<file path="src/rtl/iter_divider_pkg.sv">
// Shared definitions for the iterative divider.
//   div_state_t    : divider FSM state encoding (IDLE / CALC / DONE)
//   DIV_DATA_WIDTH : operand/result width (only 32 is supported)
//   DIV_CNT_W      : iteration counter width, wide enough to hold DATA_WIDTH
//   div_abs()      : two's-complement magnitude when neg is set, raw value otherwise
package iter_divider_pkg;

   localparam int DIV_DATA_WIDTH = 32;
   localparam int DIV_CNT_W      = $clog2(DIV_DATA_WIDTH) + 1;

   typedef enum logic [1:0] {
      IDLE = 2'd0,
      CALC = 2'd1,
      DONE = 2'd2
   } div_state_t;

   function automatic logic [DIV_DATA_WIDTH-1:0] div_abs(
      input logic                      neg,
      input logic [DIV_DATA_WIDTH-1:0] v
   );
      return neg ? (~v + 1'b1) : v;
   endfunction

endpackage

</file>
<file path="src/rtl/iter_divider_lzc.sv">
// div_lzc32: combinational 32-bit leading-zero counter.
//   a_i  [31:0] : value to scan
//   lz_o [5:0]  : number of leading zeros, 32 when a_i is zero
// Only instantiated when the divider is built with DIV_EARLY_TERM_EN.
module div_lzc32 (
   input  logic [31:0] a_i,
   output logic [5:0]  lz_o
);

   // Scan from LSB upward so the highest set bit writes last and wins.
   always_comb begin
      lz_o = 6'd32;
      for (int i = 0; i < 32; i++) begin
         if (a_i[i]) begin
            lz_o = 6'(31 - i);
         end
      end
   end

endmodule

</file>
<file path="src/rtl/iter_divider.sv">
// iter_divider: iterative radix-2 restoring divider, one quotient bit per cycle.
// Request channel : div_valid / div_ready, div_signed_i, Z_i (dividend), D_i (divisor)
// Response channel: res_valid / res_ready, q_o (quotient), s_o (remainder)
// clk, rst_n      : clock and synchronous active-low reset (also aborts a divide)
// Build option    : DIV_EARLY_TERM_EN skips leading-zero iterations of the dividend.
//
// state | meaning
// IDLE  | waiting for a request, div_ready high
// CALC  | one restoring step per cycle, counter counts down to the last step
// DONE  | result registered, res_valid high until res_ready
module iter_divider
   import iter_divider_pkg::*;
#(
   parameter int DATA_WIDTH = DIV_DATA_WIDTH
) (
   input  logic                  clk,
   input  logic                  rst_n,
   input  logic                  div_valid,
   output logic                  div_ready,
   input  logic                  div_signed_i,
   input  logic [DATA_WIDTH-1:0] Z_i,
   input  logic [DATA_WIDTH-1:0] D_i,
   output logic                  res_valid,
   input  logic                  res_ready,
   output logic [DATA_WIDTH-1:0] q_o,
   output logic [DATA_WIDTH-1:0] s_o
);

   div_state_t state_q, state_d;

   logic [DATA_WIDTH:0]   rem_q, rem_d;
   logic [DATA_WIDTH-1:0] dvd_q, dvd_d;
   logic [DATA_WIDTH-1:0] dvs_q, dvs_d;
   logic [DATA_WIDTH-1:0] quo_q, quo_d;
   logic [DATA_WIDTH-1:0] rmd_q, rmd_d;
   logic [DIV_CNT_W-1:0]  cnt_q, cnt_d;
   logic                  neg_quo_q, neg_quo_d;
   logic                  neg_rem_q, neg_rem_d;
   logic                  div0_q, div0_d;

   logic                  accept;
   logic                  last_step;
   logic                  z_neg, d_neg, d_zero;
   logic [DATA_WIDTH-1:0] z_abs, d_abs;
   logic [DATA_WIDTH-1:0] dvd_init;
   logic [DIV_CNT_W-1:0]  cnt_init;
   logic [DATA_WIDTH:0]   rem_sh;
   logic                  q_bit;
   logic [DATA_WIDTH:0]   step_rem;
   logic [DATA_WIDTH-1:0] step_quo;

   assign accept    = div_valid & div_ready;
   assign last_step = (state_q == CALC) && (cnt_q == DIV_CNT_W'(1));

   // ---------------- FSM: state register ----------------
   always_ff @(posedge clk) begin
      if (!rst_n) begin
         state_q <= IDLE;
      end else begin
         state_q <= state_d;
      end
   end

   // ---------------- FSM: next state ----------------
   always_comb begin
      state_d = state_q;
      case (state_q)
         IDLE:    if (accept)    state_d = CALC;
         CALC:    if (last_step) state_d = DONE;
         DONE:    if (res_ready) state_d = IDLE;
         default: state_d = IDLE;
      endcase
   end

   // ---------------- FSM: outputs ----------------
   always_comb begin
      div_ready = (state_q == IDLE);
      res_valid = (state_q == DONE);
   end

   assign q_o = quo_q;
   assign s_o = rmd_q;

   // ---------------- operand preparation ----------------
   assign z_neg  = div_signed_i & Z_i[DATA_WIDTH-1];
   assign d_neg  = div_signed_i & D_i[DATA_WIDTH-1];
   assign d_zero = (D_i == '0);
   assign z_abs  = div_abs(z_neg, Z_i);
   assign d_abs  = div_abs(d_neg, D_i);

`ifdef DIV_EARLY_TERM_EN
   logic [5:0]           z_lz;
   logic [DIV_CNT_W-1:0] n_iter;

   div_lzc32 u_lzc (
      .a_i  (z_abs),
      .lz_o (z_lz)
   );

   // Only the significant bits of |Z| need a step; the dividend is pre-shifted
   // so its top significant bit is the first one shifted into the remainder.
   always_comb begin
      if (d_zero || (z_lz == 6'd32)) begin
         n_iter = DIV_CNT_W'(1);
      end else begin
         n_iter = DIV_CNT_W'(DATA_WIDTH) - DIV_CNT_W'(z_lz);
      end
      cnt_init = n_iter;
      dvd_init = z_abs << (DIV_CNT_W'(DATA_WIDTH) - n_iter);
   end
`else
   assign cnt_init = DIV_CNT_W'(DATA_WIDTH);
   assign dvd_init = z_abs;
`endif

   // ---------------- restoring step ----------------
   // rem_q's top bit is the carry of a previous shift; it cannot be set for a
   // legal divisor, but folding it into q_bit keeps the compare exact anyway.
   always_comb begin
      rem_sh   = {rem_q[DATA_WIDTH-1:0], dvd_q[DATA_WIDTH-1]};
      q_bit    = rem_q[DATA_WIDTH] | (rem_sh >= {1'b0, dvs_q});
      step_rem = q_bit ? (rem_sh - {1'b0, dvs_q}) : rem_sh;
      step_quo = {dvd_q[DATA_WIDTH-2:0], q_bit};
   end

   // ---------------- datapath next state ----------------
   always_comb begin
      rem_d     = rem_q;
      dvd_d     = dvd_q;
      dvs_d     = dvs_q;
      quo_d     = quo_q;
      rmd_d     = rmd_q;
      cnt_d     = cnt_q;
      neg_quo_d = neg_quo_q;
      neg_rem_d = neg_rem_q;
      div0_d    = div0_q;

      if (accept) begin
         rem_d     = '0;
         dvd_d     = dvd_init;
         cnt_d     = cnt_init;
         neg_quo_d = z_neg ^ d_neg;
         neg_rem_d = z_neg;
         div0_d    = d_zero;
         // A zero divisor makes the divisor register free; park the raw
         // dividend there so it can be returned as the remainder unchanged.
         dvs_d     = d_zero ? Z_i : d_abs;
      end else if (state_q == CALC) begin
         rem_d = step_rem;
         dvd_d = step_quo;
         cnt_d = cnt_q - DIV_CNT_W'(1);
         if (last_step) begin
            if (div0_q) begin
               quo_d = '1;
               rmd_d = dvs_q;
            end else begin
               quo_d = neg_quo_q ? (~step_quo + 1'b1) : step_quo;
               rmd_d = neg_rem_q ? (~step_rem[DATA_WIDTH-1:0] + 1'b1)
                                 : step_rem[DATA_WIDTH-1:0];
            end
         end
      end
   end

   always_ff @(posedge clk) begin
      if (!rst_n) begin
         rem_q     <= '0;
         dvd_q     <= '0;
         dvs_q     <= '0;
         quo_q     <= '0;
         rmd_q     <= '0;
         cnt_q     <= '0;
         neg_quo_q <= 1'b0;
         neg_rem_q <= 1'b0;
         div0_q    <= 1'b0;
      end else begin
         rem_q     <= rem_d;
         dvd_q     <= dvd_d;
         dvs_q     <= dvs_d;
         quo_q     <= quo_d;
         rmd_q     <= rmd_d;
         cnt_q     <= cnt_d;
         neg_quo_q <= neg_quo_d;
         neg_rem_q <= neg_rem_d;
         div0_q    <= div0_d;
      end
   end

endmodule

</file>
<file path="config.mk">
export PLATFORM = ihp-sg13g2
export DESIGN_NAME = iter_divider
export DESIGN_NICKNAME = d
export VERILOG_FILES = /design/src/rtl/iter_divider_pkg.sv /design/src/rtl/iter_divider_lzc.sv /design/src/rtl/iter_divider.sv
export SDC_FILE = /design/constraint.sdc
export NUM_CORES = 1
export LEC_CHECK = 0
export BUFFER_PORTS_ARGS = -buffer_cell sg13g2_buf_2
export CORE_ASPECT_RATIO = 0.9
export CORE_MARGIN = 35
export CORE_UTILIZATION = 35
export DETAILED_ROUTE_END_ITERATION = 8
export PLACE_DENSITY = 0.59
export SLEW_MARGIN = 10
export SYNTH_ARGS = -nofsm -noshare
export SYNTH_HDL_FRONTEND = slang
export SYNTH_SLANG_ARGS = --single-unit
</file>
<file path="constraint.sdc">
create_clock -name clk -period 3.95 [get_ports clk]
set_input_delay 0.79 -clock clk [delete_from_list [all_inputs] [get_ports clk]]
set_output_delay 0.79 -clock clk [all_outputs]
set_load 0.03 [all_outputs]
</file>
==> summary.txt, run 1 <==
Mean Syn Cell Area = 12.7 µm²
synthesis-to-finish area growth = 15.1%
Crit path required time = 4.13 ns
reg2reg setup slack = 0.26 ns
Flop pwr share = 40.2%
max_cap viols = 0
# IOs = 135
Slew Limit Headroom = 66.3%
Final Net Count = 2,375
DIE AREA = 0.117 mm²
post-synthesis cell area = 0.0258 mm²
Max Fclk = 271 MHz
simple-gate share of the synthesized area = 27.6%
max-fanout violation count = 1
mux share of post-synthesis cell area = 0.422%
Syn Inst Count = 2,035
Power Internal = 4.78 mW
setup TNS = 0 ns
Least-Margin Pin Slew = 0.844 ns
htree depth = 5
CTS Buf Count = 49
Metal2 WL = 32.8 mm
WL Metal3 = 31.9 mm
n_diodes = 0
final instance area = 0.0297 mm²
share of cells above drive strength 1 = 8.98%
tap cells = 0
Worst R2R End = s_o[25]$_SDFFE_PN0P_
XOR/XNOR share of the synthesized area = 9.11%
postcts setup bufs = 0
compound-cell area share of the yosys netlist = 20.5%
Tcrit/Tclk final = 93.5%
post-detail-place hpwl = 54.5 mm
Worst Skew = 0.0198 ns
vias in the first global route = 14,202
clk slew on worst S/H paths = 0.02 ns
Final Setup Violations = 0
DR vias = 14,214
warnings from Yosys = 1
sequential element share of the synthesized area = 32.7%
GR Util All Layers = 7.35%
gr ovfl total = 0
DRT iter0 DRCs = 728
hold_sp = s_o[31]$_SDFFE_PN0P_
Peak VDD IR = 0.00412 V
Starting Density = 35.6%
Final Hold Vio Count = 0
Tot Pwr = 6.41 mW
leak pwr = 2800 nW
Synth cell types = 36
highest net fanout along the worst path = 8
Reg area = 0.00843 mm²
Power Density = 216 mW/mm²
Multi-input gate area = 0.0149 mm²
P_sw = 1.63 mW
buffers added on ports = 134
hold path depth = 2
Worst Path Arrival = 3.87 ns
maximum root-to-sink buffer count = 3
drt wl/cell = 28.9 µm
antenna violations before repair = 0
Setup Crit Path Kind = reg -> reg
row cnt = 67
first-pass GRT wire length = 100 mm
Synth Register Bits = 172
RD Place Congestion = 0.547
CTS Hold Buffers Added = 0
Metal4 Wirelength = 2.27 mm
pin count of the biggest net entering global routing = 17
combinational power share = 20.2%
crit path launch type = flip-flop
Clock Sinks = 172
CTS Root Cell = buf_16
switch share = 25.5%
final slew viol count = 0
final hold slack = 0.294 ns
Residual DRC = 0
worst hold-check path type = reg -> reg
First-pass DRT Iterations = 4
Hold EP = s_o[31]$_SDFFE_PN0P_
Final Critical Period = 3.69 ns
Worst-Skew Late Latency = 0.30 ns
final worst setup slack = 0.258 ns
PostCTS Resize Cnt = 0
outcome = complete, but fails checks
post-route ant nets = 0
Die H = 328 µm
drt via density = 6.14
core area = 0.0725 mm²
worst reg-to-reg path cell count = 18
Clk pwr share = 39.6%
fillcell total = 4,662
failing checks = max-fanout violations
Die Wd = 356 µm
final WL = 67.0 mm
RSZ-0062 raised after global routing = false
largest family of logic cells by synthesized area = simple AND/OR/NAND/NOR gates
post-place setup slack = 0.0435 ns
placed inst area = 0.0274 mm²
TritonCTS clock tree = done
Synth Flop Type = dfrbpq_1
critical register-to-register path startpoint = rem_q[0]$_SDFFE_PP0P_
Setup crit end kind = flip-flop
cells in the mapped netlist (4+ instances only):
master | n | area share (%)
buf_2 | 40 | 1.4
or2_1 | 23 | 0.81
nor3_2 | 4 | 0.25
nor2b_1 | 43 | 1.5
or3_1 | 15 | 0.74
a21oi_1 | 257 | 9.0
dfrbpq_1 | 172 | 33
nor3_1 | 83 | 2.9
buf_1 | 210 | 5.9
nand3_1 | 45 | 1.6
nand4_1 | 27 | 1.1
or4_1 | 12 | 0.67
nor4_2 | 7 | 0.59
o21ai_1 | 211 | 7.4
a221oi_1 | 36 | 2.0
and2_1 | 32 | 1.1
mux2_1 | 6 | 0.42
and4_1 | 4 | 0.22
nand2b_1 | 55 | 1.9
and3_1 | 10 | 0.49
a22oi_1 | 23 | 0.97
buf_4 | 16 | 0.90
nand3b_1 | 12 | 0.59
nor4_1 | 18 | 0.76
nand2_1 | 178 | 5.0
nor2_1 | 247 | 6.9
a21o_1 | 22 | 1.1
xnor2_1 | 99 | 5.6
inv_1 | 54 | 1.1
xor2_1 | 63 | 3.5
logic make-up (layout without fill, tap and decap cells):
logic type / Yosys count / count (layout)
other cells: 1 / 172
xor+xnor: 162 / 162
buf+inv: 323 / 433
flops: 172 / 172
mux: 6 / 6
simple gates: 822 / 822
compound gates: 549 / 549
power groups by stage:
stage	clock (mW)	combinational [mW]	sequential [mW]
2_1_floorplan	0	1.03	2.53
3_3_place_gp	0	1.25	2.59
3_5_place_dp	0	1.27	2.59
4_1_cts	2.55	1.28	2.58
5_1_grt	2.64	1.44	2.59
6_report	2.54	1.30	2.58
state kept, by name, indices dropped and copies added (netlist names):
name and count:
neg_quo_q 1, dvd_q 32, dvs_q 32, state_q 2
rem_q 33, div0_q 1, q_o 32, s_o 32
neg_rem_q 1, cnt_q 6
layer usage:
metal / track usage (%) / part of all wire, % / vias to the layer above
Metal1: - / - / 7353
Metal2: 16.9 / 49 / 6478
Metal3: 12.8 / 48 / 377
Metal4: 0.0932 / 3.4 / 6
Metal5: 0 / 0.072 / -
critical path, cell delays in order (launching register included):
cell      delay [ns]
dfrbpq_1        0.27
nand2b_1        0.16
a221oi_1        0.40
buf_2           0.18
o21ai_1         0.15
a21oi_1         0.18
a221oi_1        0.12
nor4_1          0.49
xnor2_1         0.15
o21ai_1         0.11
a22oi_1         0.09
nor2_1          0.16
nand4_1         0.16
buf_2           0.16
nand3b_1        0.22
o21ai_1         0.18
xnor2_1         0.10
o21ai_1         0.15
nor2b_1         0.13
layout by cell type (no fill, tap or decap), drive strengths merged, types with 63 or more instances in the layout:
master,count
a21oi,257
buf,367
dfrbpq,172
inv,66
nand2,178
nor2,249
nor3,87
o21ai,211
tiehi,172
xnor2,99
xor2,63
layout make-up:
class | count | share of cell area, %
Clock buffer | 49 | 7.48
Clock inverter | 12 | 0.220
Inverter | 54 | 0.989
Multi-Input combinational cell | 1539 | 50.1
Sequential cell | 172 | 28.4
Tie cell | 172 | 4.20
Timing Repair Buffer | 318 | 8.63
worst max path at each step:
stage                                from                     end  slack (ns)  depth (start not counted)
finish              rem_q[0]$_SDFFE_PP0P_    s_o[25]$_SDFFE_PN0P_        0.26                         18
detailed placement                 D_i[0]   dvs_q[2]$_SDFFE_PN0P_        0.04                         17
global placement                   D_i[0]   dvs_q[6]$_SDFFE_PN0P_        0.14                         17
CTS                 rem_q[0]$_SDFFE_PP0P_    s_o[25]$_SDFFE_PN0P_        0.33                         18
floorplan                          Z_i[0]  dvd_q[30]$_SDFFE_PN0P_        0.78                         20
global route        dvs_q[7]$_SDFFE_PN0P_    s_o[30]$_SDFFE_PN0P_       0.004                         18
through the flow:
stage | utilization (%) | instances
after floorplan | - | 2206
after global placement | 37.8 | 2253
after detailed placement | 37.8 | 2253
after CTS | 41.0 | 2314
after global routing | 41.0 | 2316
final | 41.0 | 2316
Power figures use the tool's default switching activity.
==> run 2, diff against run 1 <==
- REMOVE_ABC_BUFFERS: unset -> 1
- clock period: 3.95 -> 4.09 ns (I/O delays scaled with it)
==> run 2 against run 1 <==
  * The run still ends with max-fanout violations unresolved
  * Sequential power is 4% lower
  * Non-clock buffer count is 6 higher
  * Final cell count is 0.26% higher
  * Core utilization is 0.085 points higher
  * Worst hold slack better by 0.0020 ns
  * Final area is 0.21% higher
  * Clock-buffer cell count stayed put
  * Maximum frequency is 1.6% lower
  * Global-route usage hardly changed
  * Clock power is 4% lower
==> summary.txt, run 2 (same netlist as run 1, synthesis figures left out) <==
post-route ant nets = 0 (unchanged)
crit path launch type = flip-flop (unchanged)
max FFs per register = 33 (unchanged)
htree depth = 5 (unchanged)
Final Critical Period = 3.75 ns (was 3.69 ns)
synthesis-to-finish area growth = 15.4% (was 15.1%)
failing checks = max-fanout violations (unchanged)
Metal4 Wirelength = 2.62 mm (was 2.27 mm)
CTS Hold Buffers Added = 0 (unchanged)
grt Metal2 use = 16.8% (was 16.9%)
Worst path slowest cell = or3_1 (was nor4_1)
final hold slack = 0.296 ns (was 0.294 ns)
row cnt = 67 (unchanged)
Setup crit end kind = flip-flop (unchanged)
commonest non-fill, non-tap cell in the layout = a21oi_1 (unchanged)
DR vias = 14,356 (was 14,214)
Worst Skew = 0.00960 ns (was 0.0198 ns)
PostCTS Resize Cnt = 0 (unchanged)
Max Fclk = 266 MHz (was 271 MHz)
GR Util All Layers = 7.39% (was 7.35%)
n_diodes = 0 (unchanged)
Die H = 328 µm (unchanged)
Final Setup Violations = 0 (unchanged)
Metal2 WL = 32.7 mm (was 32.8 mm)
final WL = 67.6 mm (was 67.0 mm)
fillcell total = 4,643 (was 4,662)
highest net fanout along the worst path = 8 (unchanged)
Tcrit/Tclk final = 91.8% (was 93.5%)
postcts setup bufs = 0 (unchanged)
clk slew on worst S/H paths = 0.02 ns (about the same)
Residual DRC = 0 (unchanged)
Power Density = 209 mW/mm² (was 216 mW/mm²)
grt Metal4 use = 0.0502% (was 0.0932%)
CP peak stage delay = 0.33 ns (was 0.49 ns)
placed inst area = 0.0275 mm² (was 0.0274 mm²)
CTS Buf Count = 49 (unchanged)
Starting Density = 35.6% (unchanged)
drt wl/cell = 29.1 µm (was 28.9 µm)
post-place setup slack = 0.185 ns (was 0.0435 ns)
core area = 0.0725 mm² (unchanged)
Clock Sinks = 172 (unchanged)
Slew Limit Headroom = 77.8% (was 66.3%)
Least-Margin Pin Slew = 0.558 ns (was 0.844 ns)
DRT iter0 DRCs = 857 (was 728)
final slew viol count = 0 (unchanged)
# IOs = 135 (unchanged)
share of cells above drive strength 1 = 9.00% (was 8.98%)
cell-by-cell trace of the critical path = nand2b_1 -> nand4_1 -> nor4_1 -> a21oi_1 -> a221oi_1 -> a21oi_1 -> or3_1 -> buf_2 -> buf_2 -> a221oi_1 -> a221oi_1 -> and4_1 -> nor4_1 -> nand3b_1 -> buf_4 -> o21ai_1 -> xnor2_1 -> a221oi_1 -> nor2_1 (was nand2b_1 -> a221oi_1 -> buf_2 -> o21ai_1 -> a21oi_1 -> a221oi_1 -> nor4_1 -> xnor2_1 -> o21ai_1 -> a22oi_1 -> nor2_1 -> nand4_1 -> buf_2 -> nand3b_1 -> o21ai_1 -> xnor2_1 -> o21ai_1 -> nor2b_1)
Metal3 usage = 13.0% (was 12.8%)
Die Wd = 356 µm (unchanged)
Final Net Count = 2,381 (was 2,375)
Final Hold Vio Count = 0 (unchanged)
drt via density = 6.18 (was 6.14)
pin count of the biggest net entering global routing = 17 (unchanged)
DIE AREA = 0.117 mm² (unchanged)
final worst setup slack = 0.337 ns (was 0.258 ns)
antenna violations before repair = 0 (unchanged)
most used cell, CP = a221oi_1 (was o21ai_1)
WL Metal3 = 32.3 mm (was 31.9 mm)
RD Place Congestion = 0.550 (was 0.547)
tap cells = 0 (unchanged)
max_cap viols = 0 (unchanged)
leak pwr = 2800 nW (about the same)
top cell family by delay on the critical path = simple AND/OR/NAND/NOR gates (was compound AO/OA/AOI/OAI gates)
worst hold-check path type = reg -> reg (unchanged)
gr busiest metal = Metal2 (unchanged)
TritonCTS clock tree = done (unchanged)
most frequent cells in the layout = a21oi_1 (257), nor2_1 (247), o21ai_1 (211) (unchanged)
First-pass DRT Iterations = 4 (unchanged)
Worst Path Arrival = 3.92 ns (was 3.87 ns)
Worst-Skew Late Latency = 0.30 ns (about the same)
vias in the first global route = 14,333 (was 14,202)
setup TNS = 0 ns (unchanged)
RSZ-0062 raised after global routing = false (unchanged)
CP Buf/Inv Count = 3 (was 2)
gr ovfl total = 0 (unchanged)
Crit path required time = 4.26 ns (was 4.13 ns)
post-detail-place hpwl = 55.1 mm (was 54.5 mm)
outcome = complete, but fails checks (unchanged)
CTS Root Cell = buf_16 (unchanged)
first-pass GRT wire length = 101 mm (was 100 mm)
Top reg by flops = rem_q (unchanged)
final instance area = 0.0298 mm² (was 0.0297 mm²)
Setup Crit Path Kind = reg -> reg (unchanged)
max-fanout violation count = 1 (unchanged)
buffers added on ports = 134 (unchanged)
Peak VDD IR = 0.00805 V (was 0.00412 V)
maximum root-to-sink buffer count = 3 (unchanged)
## run 2: stage by stage
step | power [mW] | instances | utilization, %
floorplan | 3.32 | 1937 | -
global placement | 3.74 | 2261 | 37.9
detailed placement | 3.76 | 2261 | 37.9
CTS | 6.22 | 2322 | 41.1
global route | 6.46 | 2322 | 41.1
finish | 6.22 | 2322 | 41.1
## run 2: routing by layer
metal   share of wire, %  vias up
Metal2                48     6560
Metal3                48      438
Metal4               3.9        6
Metal5             0.031        -
Metal1                 -     7352
## run 2: final timing paths
kind                                        startpoint                   end  slack [ns]  cells past startpoint
worst max-delay path            rem_q[25]$_SDFFE_PP0P_  s_o[26]$_SDFFE_PN0P_        0.34                     19
worst max register to register  rem_q[25]$_SDFFE_PP0P_  s_o[26]$_SDFFE_PN0P_        0.34                     19
worst min-delay path               s_o[5]$_SDFFE_PN0P_   s_o[5]$_SDFFE_PN0P_        0.30                      2
worst min register to register     s_o[5]$_SDFFE_PN0P_   s_o[5]$_SDFFE_PN0P_        0.30                      2
## run 2: worst reg2reg max path: cells and delay by family (launching register included)
kind            cells  stage delay [ns]
simple gates        8             1.58
compound gates      7             1.24
xor+xnor            1             0.10
buf+inv             3             0.45
flops               1             0.26
## run 2: power breakdown
part / switching [mW] / internal, mW
registers: 0.0811 / 2.40
logic: 0.804 / 0.479
clock network: 0.705 / 1.74
total: 1.59 / 4.62
## run 2: layout make-up
class / instances / area [µm²] / area share [%]
multi-input combinational: 1539 / 14900 / 50.0
sequential: 172 / 8430 / 28.3
timing repair buffer: 324 / 2630 / 8.82
clock buffer: 49 / 2220 / 7.47
tie: 172 / 1250 / 4.19
inverter: 54 / 294 / 0.987
clock inverter: 12 / 65.3 / 0.219
